[config.mk]
export PLATFORM = asap7
export DESIGN_NAME = reduce_stream
export DESIGN_NICKNAME = d
export VERILOG_FILES = /design/src/rtl/reduce_stream.sv
export SDC_FILE = /design/constraint.sdc
export NUM_CORES = 1
export LEC_CHECK = 0
export ABC_AREA = 1
export BUFFER_PORTS_ARGS = -buffer_cell BUFx4_ASAP7_75t_R
export CAP_MARGIN = 0
export CORE_MARGIN = 1
export CORE_UTILIZATION = 40
export CORNER = TC
export DETAILED_ROUTE_END_ITERATION = 12
export GPL_TIMING_DRIVEN = 0
export MAX_ROUTING_LAYER = M5
export PLACE_DENSITY_LB_ADDON = 0.2
export SLEW_MARGIN = 20
export SYNTH_ARGS = -nofsm -noshare
export SYNTH_HDL_FRONTEND = slang
export SYNTH_SLANG_ARGS = --single-unit
[constraint.sdc]
# times in ps, capacitances in fF
create_clock -name clk -period 360 [get_ports clk]
set_input_delay 54 -clock clk [delete_from_list [all_inputs] [get_ports clk]]
set_output_delay 54 -clock clk [all_outputs]
set_load 1 [all_outputs]
[src/rtl/reduce_stream.sv]
// Streaming OR/AND/XOR frame reducer with valid/ready on both sides.
// Optional per-frame popcount output enabled by REDUCE_STREAM_POPCNT_EN.
module reduce_stream #(
  parameter int WIDTH    = 4,
  parameter int CNT_W    = 8,
  parameter int MODE_DEF = 0
) (
  input  logic             clk,
  input  logic             rst,
  input  logic [WIDTH-1:0] in_data,
  input  logic [1:0]       in_mode,
  input  logic             in_last,
  input  logic             in_valid,
  output logic             in_ready,
  output logic             out_result,
  output logic [CNT_W-1:0] out_count,
  output logic             out_valid,
  input  logic             out_ready
`ifdef REDUCE_STREAM_POPCNT_EN
 ,output logic [CNT_W+$clog2(WIDTH+1)-1:0] out_popcnt
`endif
);

  typedef enum logic [1:0] {
    IDLE = 2'd0,
    ACC  = 2'd1,
    DONE = 2'd2
  } state_t;

  state_t           state_q, state_d;
  logic             live_q;
  logic [1:0]       mode_q, mode_d;
  logic             acc_q, acc_d;
  logic [CNT_W-1:0] count_q, count_d;

  logic       xfer;
  logic [1:0] mode_in;
  logic [1:0] mode_use;
  logic       wres;

  function automatic logic word_red(
    input logic [1:0]       m,
    input logic [WIDTH-1:0] d
  );
    case (m)
      2'd1:    return &d;
      2'd2:    return ^d;
      default: return |d;
    endcase
  endfunction

  function automatic logic acc_op(
    input logic [1:0] m,
    input logic       a,
    input logic       b
  );
    case (m)
      2'd1:    return a & b;
      2'd2:    return a ^ b;
      default: return a | b;
    endcase
  endfunction

  assign xfer     = in_valid & in_ready;
  assign mode_in  = (in_mode == 2'd3) ? 2'(MODE_DEF) : in_mode;
  assign mode_use = (state_q == IDLE) ? mode_in : mode_q;
  assign wres     = word_red(mode_use, in_data);

  always_ff @(posedge clk or posedge rst) begin
    if (rst) begin
      state_q <= IDLE;
      live_q  <= 1'b0;
    end else begin
      state_q <= state_d;
      live_q  <= 1'b1;
    end
  end

  always_comb begin
    state_d = state_q;
    case (state_q)
      IDLE: if (xfer) state_d = in_last ? DONE : ACC;
      ACC:  if (xfer && in_last) state_d = DONE;
      DONE: if (out_ready) state_d = IDLE;
      default: state_d = IDLE;
    endcase
  end

  // in_ready stays low until the first edge after reset release
  always_comb begin
    in_ready   = live_q & (state_q != DONE);
    out_valid  = (state_q == DONE);
    out_result = out_valid & acc_q;
    out_count  = out_valid ? count_q : '0;
  end

  always_comb begin
    mode_d  = mode_q;
    acc_d   = acc_q;
    count_d = count_q;
    if (xfer) begin
      if (state_q == IDLE) begin
        mode_d  = mode_in;
        acc_d   = wres;
        count_d = CNT_W'(1);
      end else begin
        acc_d   = acc_op(mode_q, acc_q, wres);
        count_d = (&count_q) ? count_q : count_q + CNT_W'(1);
      end
    end
  end

  always_ff @(posedge clk or posedge rst) begin
    if (rst) begin
      mode_q  <= 2'd0;
      acc_q   <= 1'b0;
      count_q <= '0;
    end else begin
      mode_q  <= mode_d;
      acc_q   <= acc_d;
      count_q <= count_d;
    end
  end

`ifdef REDUCE_STREAM_POPCNT_EN
  localparam int PW = CNT_W + $clog2(WIDTH + 1);

  logic [PW-1:0] pop_q, pop_d;
  logic [PW-1:0] wpop;

  always_comb begin
    wpop = '0;
    for (int i = 0; i < WIDTH; i++) begin
      wpop = wpop + PW'(in_data[i]);
    end
  end

  always_comb begin
    pop_d = pop_q;
    if (xfer) begin
      pop_d = (state_q == IDLE) ? wpop : pop_q + wpop;
    end
  end

  always_ff @(posedge clk or posedge rst) begin
    if (rst) pop_q <= '0;
    else     pop_q <= pop_d;
  end

  assign out_popcnt = out_valid ? pop_q : '0;
`endif

endmodule

## After elaboration in Yosys (flattened, before gate mapping)

Cells that the tools add are included.

- Bitwise gates (word level): 6
- Reductions and logical operators: 8
- Add/sub/neg operators: 1
- Div/mod/pow operators: 0
- Equal/unequal tests: 12
- Shifts and indexed selects: 0
- Muxes and demuxes: 13
- Multiply operators: 0
- $lt $le $gt $ge: 0

Operators with widths:

| cell | number |
|---|---|
| $mux W8 | 3 |
| $mux W2 | 6 |
| $add A8 B1 Y8 const B | 1 |
| $eq A2 B2 Y1 const B | 4 |
| $ne A2 B2 Y1 const B | 4 |
| $reduce_and A8 Y1 | 1 |
| $eq A2 B1 Y1 const B | 3 |
| $pmux W2 S3 | 1 |
| $and A1 B1 Y1 | 4 |
| $pmux W1 S2 | 2 |
| $reduce_and A4 Y1 | 1 |
| $reduce_or A4 Y1 | 1 |
| $reduce_xor A4 Y1 | 1 |
| $reduce_and A3 Y1 | 1 |
| $logic_not A2 Y1 | 1 |
| $ne A2 B1 Y1 const B | 1 |
| $reduce_and A2 Y1 | 1 |
| $logic_and A1 B1 Y1 | 1 |
| $mux W1 | 1 |
| $or A1 B1 Y1 | 1 |
| $xor A1 B1 Y1 | 1 |

- Memory bits (read-only): 0
- Word-level logic and storage cells: 45
- Input port bits: 11
- Register bits after elaboration: 14
- Bits in writable memories: 0
- Memories: 0
- Output and inout bits: 11
- Latch bits: 0

## Longest topological paths before layout

Gate-level depths: netlist (run 1).

- Depth in word-level cells: 8
- Gate-level depth with buffers: 11
- Depth with buffers taken out: 10

## Worst setup path before layout (run 1)

No wires, ideal clock.

- Path type: reg2reg
- Start point: register state_q[0]
- End point: register acc_q
- Cell stages (with the launch flop): 11
- Arrival: 266.6 ps
- Setup slack: 71.4 ps
- Setup time: 22.0 ps
- Buffers on the path: 0
- Data required time: 338.0 ps
- Path through: DFFASRHQNx1 NAND2x2 INVx4 AOI21x1 NOR2x1 NAND2x1 NAND2x1 OAI21x1 AND2x2 OAI21x1 NAND2x2

- Word-level cells in the longest chain between the ends: 7

Ends and longest elaborated chain:

| what | RTL line | text |
|---|---|---|
| start, declared | 30 | `state_t state_q, state_d;` |
| start signal, assigned | 74 | `state_q <= state_d;` |
| $logic_not A2 Y1 | 66, 102 |  |
| $mux W2 | -- |  |
| $eq A2 B2 Y1 or $eq A2 B1 Y1 (tied branches) | 45 | `case (m)` |
| $pmux W1 S2 | 45 |  |
| $or A1 B1 Y1 (tied with other cells) | 60 | `default: return a \| b;` |
| $pmux W1 S2 | 57 | `case (m)` |
| $mux W1 | 102 | `if (state_q == IDLE) begin` |
| end signal, assigned | 116 | `acc_q <= 1'b0;` |
| end signal, assigned | 120 | `acc_q <= acc_d;` |
| end, declared | 33 | `logic acc_q, acc_d;` |

Several ways; a longest one is shown, not always the timed one.
A chain may end at the register's enable or synchronous reset.

## Worst setup path after layout (run 1)

Ends and elaborated chain as after synthesis.

==> results of run 1 <==
## per-layer routing
metal,up-vias,track usage [%],routed length (µm)
M7,-,-,0
M2,536,11.6,100
M3,46,10.1,120
M4,16,1.98,14
M5,0,1.69,12
M1,446,-,-
M6,0,-,0
## power by group through the flow
stage,Combinational [µW],Clock [µW],Sequential (µW)
CTS,72.3,23.1,53.6
floorplan,60.0,0,53.9
global route,75.9,24.6,54.1
finish,71.7,22.6,53.6
detailed placement,72.0,0,54.7
global placement,71.3,0,54.5
## cell families (layout without fill, tap and decap cells)
group / after synthesis / count (layout) / synth area share [%]
and+or+nand+nor: 50 / 50 / 32.3
AOI/OAI and AO/OA: 26 / 26 / 18.4
buffers and inverters: 25 / 49 / 8.58
DFF: 14 / 14 / 35.1
xor gates and xnor gates: 5 / 5 / 5.30
other: 1 / 15 / 0.289
## state kept, by name (all words and copies together), names as in the netlist
signal / cells
count_q: 8
mode_q: 2
state_q: 2
live_q: 1
acc_q: 1
## critical path: stages, from the launching register on
cell and delay [ps]:
DFFASRHQNx1 83, NAND2x2 42, INVx4 18, AOI21x1 24, INVx1 19, OAI21x1 16
NOR2x1 18, OAI21x1 20, AND2x2 24, OAI21x1 13, NAND2x2 12
## how the worst max path moves through the flow
stage | end | slack [ps] | cells after the start
finish | acc_q | 52 | 10
global placement | acc_q | 54 | 10
global route | acc_q | 41 | 10
detailed placement | count_q[3] | 52 | 10
floorplan | acc_q | 71 | 10
CTS | acc_q | 52 | 10
## area by class of cell
| class | instances | area share [%] |
|---|---|---|
| Tie cell | 15 | 3.39 |
| Buffer | 2 | 1.20 |
| Tap cell | 44 | 6.62 |
| Clock buffer | 3 | 1.13 |
| Inverter | 23 | 5.49 |
| Timing Repair Buffer | 21 | 11.1 |
| Sequential cell | 14 | 27.4 |
| Multi-Input combinational cell | 81 | 43.7 |
## stage by stage
stage	hold slack, ps	total power (µW)	util (%)	std cells	area, µm²
floorplan	61.1	114	-	135	15.7
global placement	62.8	126	52.9	200	19.2
detailed placement	65.5	127	52.9	200	19.2
CTS	38.8	149	53.5	203	19.4
global route	38.3	155	53.5	203	19.4
finish	39.2	148	53.5	203	19.4
## placed cells by master, fill, tap and decap left out, drive strengths merged
| master | netlist | final |
|---|---|---|
| OA22 | 1 | 1 |
| AO32 | 2 | 2 |
| NAND3 | 1 | 1 |
| AND3 | 10 | 10 |
| AO21 | 8 | 8 |
| OR3 | 2 | 2 |
| INV | 23 | 23 |
| OAI21 | 7 | 7 |
| AND2 | 4 | 4 |
| AOI21 | 5 | 5 |
| AND4 | 1 | 1 |
| NAND2 | 11 | 11 |
| TIEHI | 1 | 15 |
| NOR2 | 20 | 20 |
| OR4 | 1 | 1 |
| BUF | 2 | 26 |
| OA21 | 3 | 3 |
| XOR2 | 5 | 5 |
| DFFASRHQN | 14 | 14 |
==> results.yml, run 1 <==
outcome:
  status: "finished, final reports clean"
power_and_ir_drop:
  power.switching_uw: 64.0
  p_leak_uw: 0.0147
  p_sw_share_pct: 43.3
  pwr-share-seq_pct: 36.2
  peakVddDrop_mv: 1.87
  combPwrFrac_pct: 48.5
  pwr-share-clk_pct: 15.3
  intPower_uw: 83.8
  powerDensity_nw_per_um2: 7630
clock_network:
  cts_setup_buffers: 0
  clk_latency_ps: 42
  cts_buffers: 3
  cts_resized: 0
  h-tree-depth: 1
  root_buffer: "BUFx2"
  path_clk_slew_ps: 24
  clockBufferDepth: 2
  cts_hold_buf: 0
  clock_sinks: 14
  cts_tree: "done"
sta:
  drv_slew: 0
  min_period_ps: 308
  finalCritPeriodShare_pct: 85.4
  max_freq_mhz: 3250
  finalHoldViolCount: 0
  finalSetupViolCount: 0
  slew_headroom_pct: 62.5
  worstMarginPinSlew_ps: 120
  rsz0062_at_grt: "false"
  fin_tns_setup_ps: 0
  finalWorstSetupSlack_ps: 52.4
  fin_worst_skew_ps: 2.54
yosys:
  synth_area_um2: 15.1
  synth.yosys.seq_area_share_pct: 35.1
  yosys-top-cells-area: "DFFASRHQNx1 35%, NOR2x1 9.3%, INVx1 6.1%, AND3x1 5.8%, OAI21x1 5.4%"
  netlist_instances: 121
  ys_types: 24
  yosysMostFrequentCell: "INVx1"
  post-synth-top-area-fraction_pct: 35.1
  synth-seq-cells: 14
  yosysWarnings: 1
  yosysTopAreaCell: "DFFASRHQNx1"
  async_flop_share_pct: 100
  synth_common_cells: "21 x INVx1, 16 x NOR2x1, 14 x DFFASRHQNx1, 10 x AND3x1"
  ys.flop_type: "DFFASRHQNx1"
  avgSynthCellArea_um2: 0.125
worst_setup_path:
  required_ps: 385
  r2r_slack_ps: 52
  r2r_end: "acc_q"
  r2r_cells: 10
  startpoint_type: "register"
  path_class: "register to register"
  critPathArrivalTime_ps: 333
  startpoint: "state_q[0]"
  end_kind: "register"
  timing.rr.start: "state_q[0]"
  crit_fanout: 7
floorplanning:
  die_x_um: 8.15
  dieArea_um2: 66.4
  core_um2: 36.2
  die_y_um: 8.15
  num_rows: 22
  start_util_pct: 41.7
  io_pins: 22
worst_hold_path:
  hold_class: "input pin to register"
  worstHoldStart: "out_ready"
  hold_path_end: "state_q[1]"
  hold_depth: 3
placement:
  pre_cts_ws_ps: 52.0
  dp.final_hpwl_um: 208
  port_buffers: 21
  place_congestion: 0.539
grt:
  track_usage_pct: 6.78
  grt_pass1_wl_um: 453
  gr-total-overflow: 0
  grt_pass1_vias: 1070
  grt_max_degree: 15
layout:
  layout-drive-gt1-share_pct: 30.2
  area_delta_synth_final_pct: 28.2
  layout.area.seq_um2: 5.31
  diodes: 0
  multiInputGateArea_um2: 8.47
  layout.nets: 172
  nFillCells: 208
detailed_routing:
  drc: 0
  num_vias: 1044
  first_pass_iters: 3
  final_antenna_net_count: 0
  wl_um: 248
  wl_per_cell_um: 1.22
  vias_per_cell: 5.14
  drt_iter0_markers: 15
job:
  max_cap_violations: 0
No activity file was read; power rests on OpenSTA's default activity.
==> run 2, diff against run 1 <==
- SLEW_MARGIN: 20 -> not set
- clock period: 360 -> 290 ps (I/O delays scaled with it)
==> results.yml, run 2 (synthesized netlist as in run 1, its figures left out) <==
worst_hold_path:
  hold_class: "input pin to register"
detailed_routing:
  wirelength_m2_um: 109
  wl_per_cell_um: 1.25
  first_pass_iters: 2
  wl_m3_um: 135
  num_vias: 1134
  dr.max_layer_used: "M5"
  drt_iter0_markers: 17
  wl_m4_um: 16
  final_antenna_net_count: 0
  wl_um: 272
  vias_per_cell: 5.20
  drc: 0
clock_network:
  cts_buffers: 3
  clock_sinks: 14
  clk_latency_ps: 42
  clockBufferDepth: 2
  cts_hold_buf: 0
  h-tree-depth: 1
  path_clk_slew_ps: 24
  cts_tree: "done"
  root_buffer: "BUFx2"
sta:
  finalWorstSetupSlack_ps: 0.874
  worstMarginPinSlew_ps: 124
  rsz0062_at_grt: "true"
  finalSetupViolCount: 0
  finalCritPeriodShare_pct: 99.7
  finalHoldViolCount: 0
  min_period_ps: 289
  fin_worst_skew_ps: 2.84
  max_freq_mhz: 3460
  slew_headroom_pct: 61.2
  drv_slew: 0
layout:
  top_regs: "count_q: 8 flops, mode_q: 2 flops, state_q: 2 flops"
  area_delta_synth_final_pct: 38.1
  final_common_cell: "BUFx4"
  mostFrequentLayoutCells: "21 x BUFx4, 20 x INVx1, 16 x NOR2x1"
  layout-drive-gt1-share_pct: 37.4
  diodes: 0
  nFillCells: 203
  layout.area.seq_um2: 5.31
  largest_reg_flops: 8
  multiInputGateArea_um2: 8.59
  layout.nets: 187
  postLayoutCellArea_um2: 20.9
  regMostFlops: "count_q"
floorplanning:
  num_rows: 22
  die_x_um: 8.15
  core_um2: 36.2
  die_y_um: 8.15
  start_util_pct: 41.7
  io_pins: 22
  dieArea_um2: 66.4
worst_setup_path:
  startpoint_type: "register"
  crit_fanout: 4
  crit_chain: "BUFx3, AOI21x1, INVx1, OAI21x1, NOR2x1, NAND2x1, NAND2x1, OAI21x1, AND2x2, OAI21x1, NAND2x2"
  cpMostUsedCell: "OAI21x1"
  max_stage_delay_ps: 82
  path_class: "register to register"
  end_kind: "register"
  critPathArrivalTime_ps: 315
  worst_path_max_delay_cell: "DFFASRHQNx1"
  required_ps: 316
placement:
  port_buffers: 21
  pre_cts_ws_ps: -18.0
  place_congestion: 0.539
  place_area_um2: 19.2
  dp.final_hpwl_um: 208
job:
  max_cap_violations: 0
power_and_ir_drop:
  powerDensity_nw_per_um2: 9740
  peakVddDrop_mv: 2.64
  p_leak_uw: 0.0172
grt:
  track_usage_pct: 7.13
  grt_pass1_wl_um: 473
  grt_pass1_vias: 1122
  gr-total-overflow: 0
  grt_max_degree: 15
outcome:
  status: "finished, final reports clean"
==> run 2: cell types whose count changed in the layout (fill, tap and decap cells not counted), sizes merged <==
| cell | previous run | this run |
|---|---|---|
| BUF | 26 | 41 |
==> run 2: per-layer routing <==
metal  vias up  global-route usage [%]
M1         476                       -
M2         584                    11.9
M3          57                    11.0
M4          17                    2.04
M5           0                    1.62
M6           0                       -
M7           -                       -
==> run 2: layout make-up <==
type                            instances  area share, %
Buffer                                  2           1.40
Tap cell                               44           6.15
Multi-Input combinational cell         81           41.1
Tie cell                               15           3.14
Inverter                               23           5.17
Clock buffer                            3           1.05
Timing Repair Buffer                   36           16.6
Sequential cell                        14           25.4
==> run 2: timing repair <==
item,CTS,global route
endpoints found under the hold margin,0,0
gates resized for setup,1,3
endpoints found under the setup margin,4,6
pin swaps,3,9
setup buffers,9,6
==> run 2: final timing paths <==
kind / slack, ps / start / to / cells after the start
worst max-delay path: 0.9 / state_q[0] / acc_q / 11
worst min-delay path: 28 / out_ready / state_q[1] / 3
min in group asynchronous: 34 / rst / count_q[1] / 2
max in group asynchronous: 231 / rst / count_q[5] / 2
worst min register to register: 66 / count_q[3] / count_q[3] / 1
worst max register to register: 0.9 / state_q[0] / acc_q / 11
==> run 2: metrics by stage <==
stage | setup TNS (ps) | total power [µW] | hold slack [ps] | std cells | util, %
2_1_floorplan | 0 | 141 | 51.1 | 135 | -
3_3_place_gp | -40.0 | 156 | 62.8 | 200 | 52.9
3_5_place_dp | -47.7 | 157 | 65.5 | 200 | 52.9
4_1_cts | -0.458 | 197 | 28.3 | 212 | 55.8
5_1_grt | -12.6 | 212 | 27.6 | 218 | 57.6
6_report | 0 | 203 | 28.1 | 218 | 57.6
==> run 2: worst max-delay path: cells and delay by family (launching register included) <==
family / cells / cell delay [ps]
AND/OR/NAND/NOR: 5 / 87
flip-flops: 1 / 82
AO/OA/AOI/OAI: 4 / 58
buffers and inverters: 2 / 45
==> run 2: power breakdown <==
part | internal, µW | switching (µW) | total, µW | leakage [µW]
sequential | 55.9 | 9.32 | 65.2 | 0.00219
clock | 10.7 | 17.5 | 28.3 | 0.000205
combinational | 52.1 | 57.8 | 110 | 0.0148
total | 119 | 84.6 | 203 | 0.0172
